`src/rtl/rev_alu_serial_if.sv`:
```
// -----------------------------------------------------------------------------
// rev_alu_serial_if
//   Bundle for the digit-serial reversible ALU. It carries the operand-side and
//   result-side valid/ready handshakes.
//
//   Request side  : in_valid, in_ready, a, b, op
//   Response side : out_valid, out_ready, y, cout, ovf, zero
//
//   Modports:
//     master - the producer/consumer around the ALU. It drives the request and
//              out_ready.
//     slave  - the ALU itself. It drives in_ready and the result/flags.
// -----------------------------------------------------------------------------
interface rev_alu_serial_if #(
  parameter int WIDTH = 16
);
  logic             in_valid;
  logic             in_ready;
  logic [WIDTH-1:0] a;
  logic [WIDTH-1:0] b;
  logic [2:0]       op;
  logic             out_valid;
  logic             out_ready;
  logic [WIDTH-1:0] y;
  logic             cout;
  logic             ovf;
  logic             zero;

  modport master (
    output in_valid, a, b, op, out_ready,
    input  in_ready, out_valid, y, cout, ovf, zero
  );

  modport slave (
    input  in_valid, a, b, op, out_ready,
    output in_ready, out_valid, y, cout, ovf, zero
  );
endinterface

```
`src/rtl/rev_alu_serial.sv`:
```
// -----------------------------------------------------------------------------
// rev_alu_serial
//   Digit-serial N-bit ALU. Each bit-slice is built from reversible gate cells:
//   Feynman (XOR/copy), Toffoli (AND), Peres pair (full add) and Fredkin
//   (operand/result steering). One operand pair is accepted per transaction.
//   DIGIT bits are processed per clock, LSB digit first. The result and flags
//   are returned over a second handshake.
//
//   Parameters:
//     WIDTH - operand/result width, multiple of DIGIT, >= 2
//     DIGIT - bits processed per clock, 1..WIDTH
//
//   Ports:
//     clk  - rising-edge clock
//     rst  - asynchronous, active-high reset
//     bus  - rev_alu_serial_if.slave (in_valid/in_ready/a/b/op,
//            out_valid/out_ready/y/cout/ovf/zero)
//
//   Op codes: 000 ADD, 001 SUB, 010 AND, 011 OR, 100 XOR, 101 XNOR,
//             110 PASS A, 111 NOT A
//
//   Timing: acceptance at cycle 0, WIDTH/DIGIT BUSY cycles, then DONE holds
//   out_valid until out_ready. Latency to out_valid is WIDTH/DIGIT+1 clocks.
// -----------------------------------------------------------------------------
module rev_alu_serial #(
  parameter int WIDTH = 16,
  parameter int DIGIT = 4
) (
  input  logic            clk,
  input  logic            rst,
  rev_alu_serial_if.slave bus
);

  // ---------------------------------------------------------------------------
  // Parameter legality: rejected while the design is being elaborated.
  // ---------------------------------------------------------------------------
  generate
    if (WIDTH < 2 || DIGIT < 1 || DIGIT > WIDTH || (WIDTH % DIGIT) != 0) begin : g_bad_params
      $error("rev_alu_serial: illegal WIDTH/DIGIT combination");
    end
  endgenerate

  localparam int NDIG = WIDTH / DIGIT;
  localparam int CW   = (NDIG > 1) ? $clog2(NDIG) : 1;
  localparam logic [CW-1:0] LAST_DIG = CW'(NDIG - 1);

  localparam logic [2:0] OP_ADD = 3'b000;
  localparam logic [2:0] OP_SUB = 3'b001;

  typedef enum logic [1:0] {
    IDLE = 2'd0,
    BUSY = 2'd1,
    DONE = 2'd2
  } state_t;

  // ---------------------------------------------------------------------------
  // Reversible gate cells. Only the lines that carry information onward are
  // returned. The pass-through control lines equal the gate inputs, so the
  // caller already holds them.
  // ---------------------------------------------------------------------------

  // Feynman (CNOT): target' = a ^ b
  function automatic logic feynman(input logic ctl, input logic tgt);
    return ctl ^ tgt;
  endfunction

  // Toffoli (CCNOT): target' = (a & b) ^ c
  function automatic logic toffoli(input logic c1, input logic c2, input logic tgt);
    return (c1 & c2) ^ tgt;
  endfunction

  // Peres: {Q, R} = {a ^ b, (a & b) ^ c}
  function automatic logic [1:0] peres(input logic pa, input logic pb, input logic pc);
    return {pa ^ pb, (pa & pb) ^ pc};
  endfunction

  // Fredkin (controlled swap), first swapped output: ctl ? y : x
  function automatic logic fredkin(input logic ctl, input logic x, input logic y);
    return ctl ? y : x;
  endfunction

  // ---------------------------------------------------------------------------
  // State and datapath registers
  // ---------------------------------------------------------------------------
  state_t           state_q, state_d;
  logic [WIDTH-1:0] a_q, a_d;
  logic [WIDTH-1:0] b_q, b_d;
  logic [2:0]       op_q, op_d;
  logic             carry_q, carry_d;
  logic [CW-1:0]    cnt_q, cnt_d;
  logic [WIDTH-1:0] res_q, res_d;     // digits assembled so far
  logic [WIDTH-1:0] y_q, y_d;         // presented result, updated only on BUSY->DONE
  logic             cout_q, cout_d;
  logic             ovf_q, ovf_d;
  logic             zero_q, zero_d;

  // Current operand digits, selected by the digit counter. The operand
  // registers themselves never shift.
  logic [DIGIT-1:0] a_dig;
  logic [DIGIT-1:0] b_dig;

  assign a_dig = a_q[cnt_q * DIGIT +: DIGIT];
  assign b_dig = b_q[cnt_q * DIGIT +: DIGIT];

  logic is_sub;
  logic is_arith;

  assign is_sub   = (op_q == OP_SUB);
  assign is_arith = (op_q[2:1] == 2'b00);

  // ---------------------------------------------------------------------------
  // Bit-parallel part of the slices: operand steering, logic functions and the
  // first Peres gate of each full adder (half-sum and generate).
  // ---------------------------------------------------------------------------
  logic [DIGIT-1:0] b_eff;   // b, inverted for SUB
  logic [DIGIT-1:0] half_v;  // a ^ b_eff
  logic [DIGIT-1:0] gen_v;   // a & b_eff
  logic [DIGIT-1:0] and_v;
  logic [DIGIT-1:0] xor_v;
  logic [DIGIT-1:0] or_v;
  logic [DIGIT-1:0] xnor_v;
  logic [DIGIT-1:0] nota_v;

  genvar gi;
  generate
    for (gi = 0; gi < DIGIT; gi++) begin : g_slice_pre
      // For the logic ops is_sub is 0, so b_eff is plain b there.
      assign b_eff[gi] = feynman(is_sub, b_dig[gi]);
      assign {half_v[gi], gen_v[gi]} = peres(a_dig[gi], b_eff[gi], 1'b0);
      assign and_v[gi]  = toffoli(a_dig[gi], b_eff[gi], 1'b0);
      assign xor_v[gi]  = feynman(a_dig[gi], b_eff[gi]);
      // OR built reversibly as (A^B)^(A&B)
      assign or_v[gi]   = feynman(xor_v[gi], and_v[gi]);
      assign xnor_v[gi] = feynman(1'b1, xor_v[gi]);
      assign nota_v[gi] = feynman(1'b1, a_dig[gi]);
    end
  endgenerate

  // ---------------------------------------------------------------------------
  // Carry ripple through the digit. The second Peres gate of each slice turns
  // (half-sum, carry-in, generate) into (sum, carry-out). This is written as a
  // loop so the ripple stays inside one process.
  // ---------------------------------------------------------------------------
  logic [DIGIT-1:0] sum_v;
  logic             c_out;     // carry out of the digit's top bit
  logic             c_msb_in;  // carry into the digit's top bit

  always_comb begin
    logic       c;
    logic [1:0] pr;
    c        = carry_q;
    pr       = '0;
    sum_v    = '0;
    c_msb_in = 1'b0;
    for (int i = 0; i < DIGIT; i++) begin
      if (i == DIGIT - 1) begin
        c_msb_in = c;
      end
      pr       = peres(half_v[i], c, gen_v[i]);
      sum_v[i] = pr[1];
      c        = pr[0];
    end
    c_out = c;
  end

  // ---------------------------------------------------------------------------
  // Result steering: a three-level Fredkin tree on op bits 0, 1, 2.
  //   op[2:1] = 00 -> sum (ADD/SUB), 01 -> AND/OR, 10 -> XOR/XNOR,
  //   11 -> A/~A
  // ---------------------------------------------------------------------------
  logic [DIGIT-1:0] dig_res;

  generate
    for (gi = 0; gi < DIGIT; gi++) begin : g_slice_sel
      logic m0, m1, m2, m3, n0, n1;
      assign m0 = fredkin(op_q[0], sum_v[gi], sum_v[gi]);
      assign m1 = fredkin(op_q[0], and_v[gi], or_v[gi]);
      assign m2 = fredkin(op_q[0], xor_v[gi], xnor_v[gi]);
      assign m3 = fredkin(op_q[0], a_dig[gi], nota_v[gi]);
      assign n0 = fredkin(op_q[1], m0, m1);
      assign n1 = fredkin(op_q[1], m2, m3);
      assign dig_res[gi] = fredkin(op_q[2], n0, n1);
    end
  endgenerate

  // ---------------------------------------------------------------------------
  // FSM next-state and datapath next-state
  // ---------------------------------------------------------------------------
  logic accept;

  assign accept = bus.in_valid && bus.in_ready;

  always_comb begin
    state_d = state_q;
    a_d     = a_q;
    b_d     = b_q;
    op_d    = op_q;
    carry_d = carry_q;
    cnt_d   = cnt_q;
    res_d   = res_q;
    y_d     = y_q;
    cout_d  = cout_q;
    ovf_d   = ovf_q;
    zero_d  = zero_q;

    case (state_q)
      IDLE: begin
        if (accept) begin
          a_d     = bus.a;
          b_d     = bus.b;
          op_d    = bus.op;
          cnt_d   = '0;
          // Two's-complement subtract injects the +1 as the initial carry.
          carry_d = (bus.op == OP_SUB);
          state_d = BUSY;
        end
      end

      BUSY: begin
        res_d[cnt_q * DIGIT +: DIGIT] = dig_res;
        carry_d = c_out;
        cnt_d   = cnt_q + 1'b1;
        if (cnt_q == LAST_DIG) begin
          // The last digit carries the MSB. It publishes the whole word and
          // its flags.
          cnt_d   = '0;
          state_d = DONE;
          y_d     = res_d;
          zero_d  = (res_d == '0);
          cout_d  = is_arith & c_out;
          ovf_d   = is_arith & (c_msb_in ^ c_out);
        end
      end

      DONE: begin
        if (bus.out_ready) begin
          state_d = IDLE;
        end
      end

      default: begin
        state_d = IDLE;
      end
    endcase
  end

  always_ff @(posedge clk or posedge rst) begin
    if (rst) begin
      state_q <= IDLE;
      a_q     <= '0;
      b_q     <= '0;
      op_q    <= '0;
      carry_q <= 1'b0;
      cnt_q   <= '0;
      res_q   <= '0;
      y_q     <= '0;
      cout_q  <= 1'b0;
      ovf_q   <= 1'b0;
      zero_q  <= 1'b0;
    end else begin
      state_q <= state_d;
      a_q     <= a_d;
      b_q     <= b_d;
      op_q    <= op_d;
      carry_q <= carry_d;
      cnt_q   <= cnt_d;
      res_q   <= res_d;
      y_q     <= y_d;
      cout_q  <= cout_d;
      ovf_q   <= ovf_d;
      zero_q  <= zero_d;
    end
  end

  // ---------------------------------------------------------------------------
  // Outputs. in_ready is masked by rst so it reads low for the whole reset
  // pulse and rises as soon as reset is released.
  // ---------------------------------------------------------------------------
  assign bus.in_ready  = (state_q == IDLE) && !rst;
  assign bus.out_valid = (state_q == DONE);
  assign bus.y         = y_q;
  assign bus.cout      = cout_q;
  assign bus.ovf       = ovf_q;
  assign bus.zero      = zero_q;

endmodule

```
`src/flat_wrapper.sv`:
```
// flat-port wrapper written by rule: the top's interface ports become plain ports
module rev_alu_serial_flat 
#(
  parameter int WIDTH = 16,
  parameter int DIGIT = 4
)
  (clk, rst, bus_in_valid, bus_a, bus_b, bus_op, bus_out_ready, bus_in_ready, bus_out_valid, bus_y, bus_cout, bus_ovf, bus_zero);
  rev_alu_serial_if #(.WIDTH(WIDTH)) bus_i ();
  input  logic clk;
  input  logic rst;
  input wire logic [$bits(bus_i.in_valid)-1:0] bus_in_valid;
  input wire logic [$bits(bus_i.a)-1:0] bus_a;
  input wire logic [$bits(bus_i.b)-1:0] bus_b;
  input wire logic [$bits(bus_i.op)-1:0] bus_op;
  input wire logic [$bits(bus_i.out_ready)-1:0] bus_out_ready;
  output wire logic [$bits(bus_i.in_ready)-1:0] bus_in_ready;
  output wire logic [$bits(bus_i.out_valid)-1:0] bus_out_valid;
  output wire logic [$bits(bus_i.y)-1:0] bus_y;
  output wire logic [$bits(bus_i.cout)-1:0] bus_cout;
  output wire logic [$bits(bus_i.ovf)-1:0] bus_ovf;
  output wire logic [$bits(bus_i.zero)-1:0] bus_zero;
  assign bus_i.in_valid = bus_in_valid;
  assign bus_i.a = bus_a;
  assign bus_i.b = bus_b;
  assign bus_i.op = bus_op;
  assign bus_i.out_ready = bus_out_ready;
  assign bus_in_ready = bus_i.in_ready;
  assign bus_out_valid = bus_i.out_valid;
  assign bus_y = bus_i.y;
  assign bus_cout = bus_i.cout;
  assign bus_ovf = bus_i.ovf;
  assign bus_zero = bus_i.zero;
  rev_alu_serial #(.WIDTH(WIDTH), .DIGIT(DIGIT)) u_core (.clk(clk), .rst(rst), .bus(bus_i));
endmodule
```
`config.mk`:
```
export PLATFORM = ihp-sg13g2
export DESIGN_NAME = rev_alu_serial_flat
export DESIGN_NICKNAME = d
export VERILOG_FILES = /design/src/rtl/rev_alu_serial_if.sv /design/src/rtl/rev_alu_serial.sv /design/src/flat_wrapper.sv
export SDC_FILE = /design/constraint.sdc
export NUM_CORES = 1
export LEC_CHECK = 0
export BUFFER_PORTS_ARGS = -buffer_cell sg13g2_buf_2
export CAP_MARGIN = 20
export CORE_MARGIN = 18
export CORE_UTILIZATION = 61
export DETAILED_ROUTE_END_ITERATION = 12
export PLACE_DENSITY = 0.87
export SLEW_MARGIN = 20
export SYNTH_ARGS = -nofsm -noshare
export SYNTH_HDL_FRONTEND = slang
export SYNTH_SLANG_ARGS = --single-unit
export TNS_END_PERCENT = 100
```
`constraint.sdc`:
```
create_clock -name clk -period 3 [get_ports clk]
set_input_delay 0.15 -clock clk [delete_from_list [all_inputs] [get_ports clk]]
set_output_delay 0.15 -clock clk [all_outputs]
set_load 0.05 [all_outputs]
```
* Word-level counts from Yosys, hierarchy flattened
Index checks and enable logic that the tools add are counted.
Widths: inputs -> output; s select.
** Cells by class
- Bitwise logic cells :: 39
- Reductions and logical operators :: 11
- Shift-type cells :: 4
- Mux-type cells :: 34
- Add/subtract/negate cells :: 2
- Eq/ne operators :: 8
** Operators by type and width (count)
- $neg 4->34 :: 1
- $shift 4x34->16 const A :: 1
- $shiftx 4x34->16 :: 1
- $shiftx 16x5->4 :: 2
- $mux 1 :: 25
- $xor 1x1->1 :: 21
- $bwmux 16 :: 1
- $logic_not 16->1 :: 1
- $and 1x1->1 :: 10
- $mux 2 :: 5
- $not 1->1 :: 8
- $eq 3x1->1 const B :: 2
- $pmux 2 s3 :: 1
- $reduce_and 2->1 :: 3
- $eq 2x2->1 const B :: 2
- $logic_not 2->1 :: 2
- $ne 2x1->1 const B :: 2
- $pmux 2 s2 :: 1
- $reduce_and 3->1 :: 1
- $add 2x1->2 const B :: 1
- $eq 2x1->1 const B :: 1
- $logic_and 1x1->1 :: 2
- $ne 2x2->1 const B :: 1
- $pmux 1 s2 :: 1
- 2 further kinds :: 2
** Word-level totals
- Logic and storage cells :: 109
- Input port bits :: 39
- Flip-flop bits (word level) :: 75
- Output and inout bits :: 21

* Depth between registers and ports, before layout
Gate-level depths: netlist (run 1).
- Word-level depth :: 15
- Depth in mapped cells :: 12

* Least setup slack after synthesis (run 1)
Ideal clock, no wire load.
- Kind :: register to register
- Start :: register u_core.cnt_q[0]
- End :: register u_core.zero_q (netlist: u_core.bus.zero)
- Cell stages (with the launch flop) :: 12
- Library setup time :: 0.127 ns
- Data required time :: 2.873 ns
- Buffers on the path :: 1
- Data arrival time :: 1.738 ns
- Setup slack :: 1.135 ns
- Cell sequence :: dfrbpq_1 -> buf_16 -> mux4_1 -> nor2b_1 -> or3_2 -> a221oi_1 -> or3_1 -> mux2_1 -> a22oi_1 -> nor3_2 -> or4_1 -> o21ai_1
** Between the ends
- Cells in the longest elaborated chain, start to end :: 15
- Elaborated cells between the ends (all ways) :: 67
- Classes of those cells :: add/sub: 1; eq/ne: 1; shift: 4; mux: 25; bitwise: 34; reduce/logical: 2
** RTL lines
- start: declaration :: line rev_alu_serial.sv:90 : logic [CW-1:0] cnt_q, cnt_d;
- start signal: assignment :: line rev_alu_serial.sv:266 : cnt_q <= cnt_d;
- $shiftx 16x5->4 :: line rev_alu_serial.sv:103 : assign b_dig = b_q[cnt_q * DIGIT +: DIGIT];
- $xor 1x1->1 :: line rev_alu_serial.sv:64 : return ctl ^ tgt;
- $xor 1x1->1 :: line rev_alu_serial.sv:64, rev_alu_serial.sv:74
- $and 1x1->1 :: line rev_alu_serial.sv:74 : return {pa ^ pb, (pa & pb) ^ pc};
- $xor 1x1->1 :: line rev_alu_serial.sv:74
- $and 1x1->1 :: line rev_alu_serial.sv:74
- $xor 1x1->1 :: line rev_alu_serial.sv:74
- $and 1x1->1 :: line rev_alu_serial.sv:74
- $xor 1x1->1 (2 in series) :: line rev_alu_serial.sv:74
- $mux 1 (2 in series) :: line rev_alu_serial.sv:79 : return ctl ? y : x;
- $shiftx 4x34->16 :: line rev_alu_serial.sv:220 : res_d[cnt_q * DIGIT +: DIGIT] = dig_res;
- $bwmux 16 :: line rev_alu_serial.sv:220
- $logic_not 16->1 :: line rev_alu_serial.sv:229 : zero_d = (res_d == '0);
- end signal: assignment :: line rev_alu_serial.sv:271 : zero_q <= zero_d;
- end: declaration :: line rev_alu_serial.sv:95 : logic zero_q, zero_d;
Parallel ways exist; a longest one is shown, timed or not.
A chain may end at the register's enable or synchronous reset.

* Worst setup path in the final report (run 1)
Ends and elaborated chain as after synthesis.

==> results of run 1 <==
-- metal layers --
| layer | GRT usage (%) | wire, um |
|---|---|---|
| Metal2 | 22.80 | 7301 |
| Metal3 | 13.27 | 5509 |
| Metal4 | 0.5994 | 861 |
| Metal5 | 0 | 43 |
-- what timing repair did --
item | CTS | global route
hold buffers | 2 | 29
setup buffers | 0 | 0
hold endpoints to repair | 2 | 29
gates resized for setup | 0 | 0
-- power by group through the flow --
stage | Sequential [mW] | Clock, mW | Combinational, mW
floorplan | 2.24 | 0 | 1.61
global placement | 2.14 | 0 | 1.99
detailed placement | 2.16 | 0 | 2.07
CTS | 2.15 | 0.674 | 2.09
global route | 2.19 | 0.722 | 2.34
finish | 2.14 | 0.672 | 2.15
-- cells in the mapped netlist (all sizes together) --
library cell  number
nand4              1
buf               18
inv               12
nand3              8
nand2             28
and2               7
dfrbpq            72
and4               2
xnor2              3
mux2              60
nand3b             1
or4                3
or2               10
nor2b              4
a22oi              5
nor2              17
nand2b             9
o21ai             39
a21o               4
xor2               1
a21oi             10
nor3               9
a221oi             6
or3                3
mux4               8
nor4               2
-- logic make-up after synthesis --
family          count (synthesis)
buf+inv                        30
xor+xnor                        4
flops                          72
mux                            68
simple gates                  104
compound gates                 64
-- how the worst max path moves through the flow --
stage / from / endpoint / slack, ps
3_5_place_dp: u_core.cnt_q[0] / u_core.bus.zero / 720
3_3_place_gp: u_core.cnt_q[0] / u_core.bus.zero / 790
6_report: u_core.cnt_q[0] / u_core.bus.zero / 640
4_1_cts: u_core.cnt_q[0] / u_core.bus.zero / 680
5_1_grt: u_core.cnt_q[0] / u_core.bus.zero / 490
2_1_floorplan: u_core.cnt_q[0] / u_core.bus.zero / 1130
-- stage by stage --
| step | instances | utilization (%) | total power [mW] |
|---|---|---|---|
| 2_1_floorplan | 342 | - | 3.847 |
| 3_3_place_gp | 415 | 68.19 | 4.126 |
| 3_5_place_dp | 415 | 68.19 | 4.224 |
| 4_1_cts | 442 | 72.52 | 4.913 |
| 5_1_grt | 471 | 76.89 | 5.249 |
| 6_report | 471 | 76.89 | 4.970 |
-- critical path, cell delays in order (launching register included) --
cell      delay (ps)
dfrbpq_1         290
buf_1            250
mux4_1           360
nor2b_1          100
or3_2            180
a221oi_1         150
or3_1            130
mux2_1           170
a22oi_1          230
nor3_2            80
or4_1            210
o21ai_1           70
-- cell type report --
cell class | count | share of cell area [%]
Multi-Input combinational cell | 240 | 36.29
Clock buffer | 17 | 4.708
Clock inverter | 8 | 0.5231
Inverter | 12 | 0.7847
Timing Repair Buffer | 122 | 15.32
Sequential cell | 72 | 42.37
-- sequential cells by signal, indices dropped and copies added, names as in the netlist --
signal,cells
u_core.op_q,3
u_core.carry_q,1
u_core.bus.ovf,1
u_core.b_q,16
u_core.cnt_q,2
u_core.bus.y,16
u_core.state_q,2
u_core.bus.cout,1
u_core.bus.zero,1
u_core.res_q,13
u_core.a_q,16
==> flow_metrics.py, run 1 <==
metrics = {
    "run_status": {
        "status": "finished, violations left",
        "violations": "fanout limit",
    },
    "die": {
        "initial_core_util_pct": 63.99,
        "die-area_um2": 20320,
        "die_y_um": 142.6,
        "core.rowCount": 27,
        "die-width_um": 142.6,
        "nWellTaps": 0,
        "core-area_um2": 10830,
        "floorplan.io_pins": 60,
    },
    "clock_tree": {
        "tritoncts_clock_tree": "built",
        "clock_tree.root_cell": "buf_4",
        "cts.clk_slew.worst_paths_ps": 30,
        "ctsHtreeMaxLevel": 4,
        "clk-insertion-delay-late_ps": 330,
        "tritoncts.num_buffers": 17,
        "clkSinkCount": 72,
        "cts.path.max_buffers": 2,
    },
    "pwr": {
        "pwr_density_cell_nw_per_um2": 597.1,
        "power_report.internal_total_mw": 3.290,
        "power_frac_seq_pct": 43.1,
        "p_leak_nw": 230.7,
        "pwr-share-comb_pct": 43.4,
        "clockPowerShare_pct": 13.5,
        "p_switching_mw": 1.680,
        "p_sw_share_pct": 33.80,
        "worst_ir_drop_on_vdd_uv": 7994,
    },
    "timing": {
        "rsz0062_at_grt": "no",
        "report.final.hold_viol_count": 0,
        "final_critical_path_setup_slack_ps": 644.7,
        "fanout_violations": 1,
        "maxSlewHeadroom_pct": 83.26,
        "fmaxAchievable_ghz": 0.4246,
        "setup-tns-final_ps": 0,
        "setup_viol": 0,
        "min_tclk_post_route_ps": 2355,
        "worstMarginPinSlew_ps": 419.8,
        "final.setup_skew_ps": 7.404,
        "worst_hold_slack_across_all_endpoints_ps": 20.32,
        "maxSlewViolCount": 0,
        "final_min_period_over_clock_period_pct": 78.51,
    },
    "final_layout": {
        "layout-drive-gt1-share_pct": 18.47,
        "mostFrequentLayoutCells": "dfrbpq_1 (72), mux2_1 (60), buf_2 (60), o21ai_1 (39)",
        "syn_to_final_growth_pct": 20.17,
        "ff_latch_area_um2": 3527,
        "total_area_of_multi_input_combinational_cells_um2": 3021,
        "final_cell_area_um2": 8324,
        "filler_cell_count": 403,
        "layout.cells.most_common": "dfrbpq_1",
        "finalNetCount": 504,
        "antenna_cells_inserted": 0,
    },
    "yosys": {
        "cell_count_after_synthesis": 342,
        "yosys.area.top_type_share_pct": 50.92,
        "synth_sequential_area_ratio_pct": 50.92,
        "synth-seq-cells": 72,
        "fraction_of_the_mapped_netlist_area_in_compound_gates_pct": 9.191,
        "synth_simple_gate_area_share_pct": 13.46,
        "mappedNetlistArea_um2": 6927,
        "yosys.area.top_type": "dfrbpq_1",
        "synth_comb_area_leader": "multiplexers",
        "syn-mean-instance-area_um2": 20.26,
        "synth_xor_area_share_pct": 0.8382,
        "post_synth_main_area_contributors": "dfrbpq_1 (51%), mux2_1 (16%), o21ai_1 (5.1%)",
        "yosysUniqueCellTypes": 33,
        "number_of_nets_produced_by_synthesis": 381,
        "fraction_of_synthesized_area_in_multiplexers_pct": 20.12,
        "synth_warnings": 1,
    },
    "detailed_routing": {
        "route.detailed.vias_per_inst": 6.599,
        "finalWirelength_mm": 13.72,
        "drt-initial-drc-count": 305,
        "drt_drc_violations_left": 0,
        "firstDrtPassIters": 4,
        "detail-route-antenna-nets": 0,
        "detailroute.via_count": 3108,
        "wl_per_cell_um": 29.12,
    },
    "worst_setup_path": {
        "worst_ep_arrival_time_ps": 2560,
        "critical_path.reg2reg.startpoint": "u_core.cnt_q[0]",
        "timing.setup.critical_path_class": "reg2reg",
        "critPathLaunchType": "register",
        "worst_ep_required_time_ps": 3200,
        "r2r-end": "u_core.bus.zero",
        "depth_of_the_worst_register_to_register_path": 11,
        "crit_fanout": 8,
        "setup.reg_to_reg.worst_slack_ps": 640,
        "endpoint_kind": "register",
    },
    "hold_path": {
        "holdPathEnd": "u_core.b_q[1]",
        "min_delay_path_depth": 2,
        "min_from": "bus_b[1]",
        "holdCritPathClass": "in2reg",
    },
    "global_routing": {
        "largest_net_degree_at_the_start_of_global_routing": 17,
        "overflow": 0,
        "grt_pass1_wl_mm": 20.00,
        "grt_use_total_pct": 8.873,
        "number_of_global_route_vias_before_repair": 3050,
        "antenna_found_initial": 0,
    },
    "placement": {
        "pre_cts_slack_ps": 716.7,
        "detailed_place_hpwl_mm": 9.795,
        "finalWeightedCongestion": 0.5289,
        "postPlaceCellArea_um2": 7383,
        "port_buffer_count": 59,
    },
    "flow_run": {
        "drv.max_cap_violation_count": 0,
    },
}
(Power assumes the default switching activity.)
==> run 2, diff against run 1 <==
--- a/config.mk
+++ b/config.mk
@@ -5,12 +5,13 @@
 export SDC_FILE = /design/constraint.sdc
 export NUM_CORES = 1
 export LEC_CHECK = 0
+export ABC_AREA = 1
 export BUFFER_PORTS_ARGS = -buffer_cell sg13g2_buf_2
 export CAP_MARGIN = 20
 export CORE_MARGIN = 18
-export CORE_UTILIZATION = 61
+export CORE_UTILIZATION = 51
 export DETAILED_ROUTE_END_ITERATION = 12
-export PLACE_DENSITY = 0.87
+export PLACE_DENSITY = 0.77
 export SLEW_MARGIN = 20
 export SYNTH_ARGS = -nofsm -noshare
 export SYNTH_HDL_FRONTEND = slang
==> constraint.sdc (replaced) <==
create_clock -name clk -period 1.9 [get_ports clk]
set_input_delay 0.095 -clock clk [delete_from_list [all_inputs] [get_ports clk]]
set_output_delay 0.095 -clock clk [all_outputs]
set_load 0.05 [all_outputs]
==> run 2 against run 1 <==
  * The flow finishes with violations (fanout limit, setup timing)
  * Maximum frequency increased by 23%
  * Clock skew decreased by 2.5 ps
  * Flip-flop and latch count unchanged
  * Critical path type unchanged
  * Final area increased by 6.1%
  * Routed wire length increased by 1.9%
  * Final cell count increased by 33%
  * Clock-buffer cell count unchanged
  * Largest cell class unchanged
  * Highest routed layer is now Metal4
  * Hold slack improved by 96 ps
  * Core utilization decreased by 9.6 points
==> flow_metrics.py, run 2 <==
metrics = {
    "detailed_routing": {
        "drt_drc_violations_left": 0,
        "detail_route_metal4_wl_um": 461,
        "finalWirelength_mm": 13.98,
        "detailroute.via_count": 3526,
        "detail_route.wirelength.metal2_mm": 7.678,
        "drt-initial-drc-count": 210,
        "metal3_length_mm": 5.835,
        "firstDrtPassIters": 4,
        "route.detailed.vias_per_inst": 5.642,
        "detail-route-antenna-nets": 0,
        "wl_per_cell_um": 22.36,
    },
    "run_status": {
        "status": "finished, violations left",
        "violations": "fanout limit, setup timing",
    },
    "timing": {
        "fmaxAchievable_ghz": 0.5238,
        "final_critical_path_setup_slack_ps": -9.266,
        "maxSlewViolCount": 0,
        "final.setup_skew_ps": 4.899,
        "min_tclk_post_route_ps": 1909,
        "final_min_period_over_clock_period_pct": 100.5,
        "worstMarginPinSlew_ps": 249.0,
        "setup-tns-final_ps": -9.266,
        "rsz0062_at_grt": "yes",
        "fanout_violations": 1,
        "worst_hold_slack_across_all_endpoints_ps": 116.3,
        "setup_viol": 1,
        "maxSlewHeadroom_pct": 90.07,
        "report.final.hold_viol_count": 0,
    },
    "clock_tree": {
        "tritoncts.num_buffers": 17,
        "cts.path.max_buffers": 2,
        "clk-insertion-delay-late_ps": 340,
        "cts.clk_slew.worst_paths_ps": 30,
        "ctsHtreeMaxLevel": 4,
        "clock_tree.root_cell": "buf_4",
        "tritoncts_clock_tree": "built",
        "clkSinkCount": 72,
    },
    "die": {
        "die_y_um": 152.0,
        "die-area_um2": 23120,
        "floorplan.io_pins": 60,
        "nWellTaps": 0,
        "core-area_um2": 13120,
        "die-width_um": 152.0,
        "initial_core_util_pct": 52.35,
        "core.rowCount": 30,
    },
    "final_layout": {
        "finalNetCount": 658,
        "mostFrequentLayoutCells": "nand2_1 (80), dfrbpq_1 (70), buf_2 (66), buf_1 (65), nor2_1 (56)",
        "layout.cells.most_common": "nand2_1",
        "syn_to_final_growth_pct": 28.56,
        "antenna_cells_inserted": 0,
        "total_area_of_multi_input_combinational_cells_um2": 2925,
        "filler_cell_count": 630,
        "layout-drive-gt1-share_pct": 20.16,
        "ff_latch_area_um2": 3531,
    },
    "yosys": {
        "synth_sequential_area_ratio_pct": 51.36,
        "yosys.area.top_type": "dfrbpq_1",
        "number_of_nets_produced_by_synthesis": 488,
        "cell_count_after_synthesis": 449,
        "syn-mean-instance-area_um2": 15.30,
        "synthFlopType": "dfrbpq_1",
        "post_synth_main_area_contributors": "dfrbpq_1 (51%), nand2_1 (9.4%), nor2_1 (6.1%)",
        "yosys.area.top_type_share_pct": 51.36,
        "yosys.cell_count.top_type": "nand2_1",
        "yosysUniqueCellTypes": 27,
        "synthTopCellsByCount": "nand2_1 (89), dfrbpq_1 (72), nor2_1 (58)",
        "synth-seq-cells": 72,
        "mappedNetlistArea_um2": 6868,
        "synth_warnings": 1,
    },
    "placement": {
        "port_buffer_count": 59,
        "finalWeightedCongestion": 0.5083,
        "detailed_place_hpwl_mm": 10.13,
    },
    "flow_run": {
        "drv.max_cap_violation_count": 0,
    },
    "worst_setup_path": {
        "crit_fanout": 7,
        "critPathLaunchType": "register",
        "timing.setup.critical_path_class": "reg2reg",
        "endpoint_kind": "register",
        "worst_ep_arrival_time_ps": 2130,
        "worst_ep_required_time_ps": 2120,
    },
    "global_routing": {
        "number_of_global_route_vias_before_repair": 3547,
        "antenna_found_initial": 0,
        "grt_use_total_pct": 8.472,
        "grt_pass1_wl_mm": 22.56,
        "overflow": 0,
        "largest_net_degree_at_the_start_of_global_routing": 17,
    },
    "hold_path": {
        "holdCritPathClass": "in2async",
    },
}
run 2: changes by cell type after synthesis, moves of 6 or more:
cell and delta:
a21oi_1 +35, a221oi_1 -6, inv_1 +30, mux2_1 -38, mux4_1 -8, nand2_1 +61
nand2_2 +8, nand3_1 +17, nor2_1 +41, nor2_2 +6, o21ai_1 -12, or2_1 -6
run 2: per-stage QoR:
step | cells | instance area [um2] | utilization (%) | setup WS [ps]
2_1_floorplan | 449 | 6868 | - | 194.2
3_3_place_gp | 549 | 7610 | 58.01 | -26.42
5_1_grt | 625 | 8829 | 67.30 | -132.9
4_1_cts | 610 | 8640 | 65.86 | 33.56
6_report | 625 | 8829 | 67.30 | -9.266
3_5_place_dp | 549 | 7610 | 58.01 | -77.74
run 2: final cells by class:
cell class / count / share of cell area, %
clock buffers: 17 / 4.439
clock inverters: 8 / 0.4932
inverters: 48 / 3.165
multi-input cells: 313 / 33.13
flip-flops and latches: 72 / 39.99
repair buffers: 167 / 18.78
run 2: timing repair:
action	4_1_cts	5_1_grt
setup buffers	0	15
endpoints found under the setup margin	3	14
hold buffers	36	0
pin swaps	0	13
endpoints found under the hold margin	36	0
resized for setup	3	19
run 2: path summary, 6_finish.rpt:
path / from / end / slack [ps] / cells after the start
min in group clk: bus_in_valid / u_core.b_q[8] / 200 / 4
worst max-delay path: u_core.cnt_q[0] / u_core.bus.zero / -9 / 22
worst min-delay path: rst / u_core.res_q[15] / 120 / 2
worst min register to register: u_core.a_q[10] / u_core.a_q[10] / 300 / 2
max in group asynchronous: rst / u_core.b_q[2] / 1250 / 4
worst max register to register: u_core.cnt_q[0] / u_core.bus.zero / -9 / 22
run 2: routing by layer:
layer / track usage (%) / vias up / part of all wire (%)
Metal5: 0 / - / 0
Metal4: 0.09850 / 0 / 3.3
Metal3: 12.33 / 94 / 42
Metal2: 22.77 / 1581 / 55
Metal1: - / 1851 / -
run 2: critical path, stage by stage (launching register included):
cell and delay [ps]:
dfrbpq_2 240, inv_4 60, nor2_2 140, nand2_1 90, nand2_2 60, nor2_1 40
nand2_1 50, nand3_1 110, buf_2 110, nand2_2 60, nand2_1 60, nand2_1 40
nor2_1 40, nor2b_2 50, nand2_2 110, nand2b_1 110, nor2_1 60, nand2_1 50
nor2b_1 60, nand3_1 80, nor2_1 70, nand2_1 60, nand2_1 30
run 2: cell families (layout without fill, tap and decap cells):
group / Yosys count / in the layout / synth area share [%]
AO/OA/AOI/OAI: 78 / 78 / 10.51
XOR/XNOR: 3 / 3 / 0.6341
buffers and inverters: 64 / 240 / 7.134
flip-flops: 72 / 72 / 51.36
multiplexers: 22 / 22 / 5.813
AND/OR/NAND/NOR: 210 / 210 / 24.54
Power of run 2 is not shown: default switching activity piles up to over one toggle a cycle in this logic, so the estimate is an artifact.
==> run 3, diff against run 2 <==
--- a/config.mk
+++ b/config.mk
@@ -5,13 +5,12 @@
 export SDC_FILE = /design/constraint.sdc
 export NUM_CORES = 1
 export LEC_CHECK = 0
-export ABC_AREA = 1
 export BUFFER_PORTS_ARGS = -buffer_cell sg13g2_buf_2
 export CAP_MARGIN = 20
 export CORE_MARGIN = 18
-export CORE_UTILIZATION = 51
+export CORE_UTILIZATION = 52
 export DETAILED_ROUTE_END_ITERATION = 12
-export PLACE_DENSITY = 0.77
+export PLACE_DENSITY = 0.78
 export SLEW_MARGIN = 20
 export SYNTH_ARGS = -nofsm -noshare
 export SYNTH_HDL_FRONTEND = slang
==> run 3 against run 2 <==
  * The flow still finishes with violations (fanout limit, setup timing)
  * Non-clock buffer count shrank 1
  * Clock skew is essentially flat
  * Setup slack lost 70 ps
  * Clock-buffer cell count is the same
  * Largest cell class unchanged
==> flow_metrics.py, run 3 (same netlist as run 1, synthesis figures left out) <==
metrics = {
    "placement": {
        "placedCellCount": 442,
        "port_buffer_count": 59,
        "detailed_place_hpwl_mm": 9.959,
        "finalWeightedCongestion": 0.5225,
    },
    "worst_setup_path": {
        "crit_fanout": 5,
        "endpoint_kind": "register",
        "timing.setup.critical_path_class": "reg2reg",
        "cp.buffers_inverters": 3,
        "timing.critical_path.max_delay_family": "simple AND/OR/NAND/NOR gates",
        "wp_depth": 13,
        "worst_ep_required_time_ps": 2120,
        "depth_of_the_worst_register_to_register_path": 13,
        "critPathLaunchType": "register",
        "crit_chain": "buf_8 -> mux4_1 -> buf_2 -> nand3_1 -> nand3_1 -> a221oi_1 -> or3_1 -> mux2_1 -> a22oi_1 -> buf_2 -> nor3_2 -> or2_2 -> mux2_1",
        "cp_slowest_stage_delay_ps": 240,
        "worst_ep_arrival_time_ps": 2200,
        "critPathSlowestCell": "mux4_1",
    },
    "timing": {
        "setup-tns-final_ps": -339.3,
        "maxSlewViolCount": 0,
        "final.setup_skew_ps": 5.385,
        "final_critical_path_setup_slack_ps": -79.74,
        "report.final.hold_viol_count": 0,
        "setup_viol": 7,
        "worst_hold_slack_across_all_endpoints_ps": 19.59,
        "maxSlewHeadroom_pct": 88.37,
        "min_tclk_post_route_ps": 1980,
        "fanout_violations": 1,
        "final_min_period_over_clock_period_pct": 104.2,
        "worstMarginPinSlew_ps": 291.7,
        "fmaxAchievable_ghz": 0.5051,
        "rsz0062_at_grt": "yes",
    },
    "die": {
        "die_y_um": 151.4,
        "core.rowCount": 30,
        "die-area_um2": 22930,
        "floorplan.io_pins": 60,
        "nWellTaps": 0,
        "core-area_um2": 13010,
        "die-width_um": 151.4,
        "initial_core_util_pct": 53.25,
    },
    "detailed_routing": {
        "drt_drc_violations_left": 0,
        "wl_per_cell_um": 27.35,
        "route.detailed.vias_per_inst": 6.247,
        "firstDrtPassIters": 4,
        "finalWirelength_mm": 14.08,
        "detail-route-antenna-nets": 0,
        "detailroute.via_count": 3217,
        "drt-initial-drc-count": 229,
    },
    "final_layout": {
        "finalNetCount": 548,
        "layout-drive-gt1-share_pct": 20.00,
        "antenna_cells_inserted": 0,
        "mostFrequentLayoutCells": "dfrbpq_1 (71), buf_2 (70), mux2_1 (60), buf_1 (59), o21ai_1 (39)",
        "syn_to_final_growth_pct": 26.24,
        "fin_cells": 515,
        "total_area_of_multi_input_combinational_cells_um2": 3041,
        "layout.cells.most_common": "dfrbpq_1",
        "filler_cell_count": 582,
        "ff_latch_area_um2": 3529,
    },
    "run_status": {
        "violations": "fanout limit, setup timing",
        "status": "finished, violations left",
    },
    "global_routing": {
        "largest_net_degree_at_the_start_of_global_routing": 17,
        "antenna_found_initial": 0,
        "grt_pass1_wl_mm": 22.07,
        "number_of_global_route_vias_before_repair": 3270,
        "overflow": 0,
        "grt_use_total_pct": 8.492,
    },
    "clock_tree": {
        "ctsHtreeMaxLevel": 4,
        "clkSinkCount": 72,
        "tritoncts_clock_tree": "built",
        "cts.clk_slew.worst_paths_ps": 40,
        "clk-insertion-delay-late_ps": 340,
        "clock_tree.root_cell": "buf_4",
        "tritoncts.num_buffers": 17,
        "cts.path.max_buffers": 2,
    },
    "hold_path": {
        "min_delay_path_depth": 3,
        "holdCritPathClass": "in2reg",
    },
    "flow_run": {
        "drv.max_cap_violation_count": 0,
    },
}
[run 3: what timing repair did]
action	in CTS	in global routing
hold endpoints to repair	36	0
hold buffers	36	0
endpoints found under the setup margin	5	15
resized for setup	3	7
pin swaps	5	11
setup buffers	4	8
[run 3: layout make-up]
type / count / share of cell area (%)
clock buffer: 17 / 4.481
clock inverter: 8 / 0.4979
inverter: 12 / 0.7469
multi-input combinational: 240 / 34.77
sequential: 72 / 40.35
timing repair buffer: 166 / 19.15
[run 3: final timing paths]
check	startpoint	end	slack, ps
setup / recovery	u_core.cnt_q[0]	u_core.res_q[3]	-80
hold / removal	bus_in_valid	u_core.state_q[0]	20
setup reg to reg	u_core.cnt_q[0]	u_core.res_q[3]	-80
hold reg to reg	u_core.bus.y[0]	u_core.bus.y[0]	290
max in group asynchronous	rst	u_core.bus.y[5]	1280
min in group asynchronous	rst	u_core.carry_q	100
[run 3: routing by layer]
metal   track usage, %  wire length, um
Metal3           11.77             5773
Metal5               0                0
Metal4          0.3165              589
Metal2           23.40             7721
[run 3: worst reg2reg max path, stage delays in order (launching register included)]
cell	delay (ps)
dfrbpq_2	190
buf_8	90
mux4_1	240
buf_2	90
nand3_1	60
nand3_1	150
a221oi_1	180
or3_1	150
mux2_1	170
a22oi_1	110
buf_2	130
nor3_2	40
or2_2	150
mux2_1	120
[run 3: through the flow]
step | utilization (%) | cell area (um2) | setup slack, ps
3_5_place_dp | 58.44 | 7602 | -104.7
2_1_floorplan | - | 6927 | 34.60
6_report | 67.22 | 8745 | -79.74
4_1_cts | 66.61 | 8666 | -2.694
5_1_grt | 67.22 | 8745 | -162.0
3_3_place_gp | 58.44 | 7602 | -14.74
Power of run 3 is left out for the same reason.
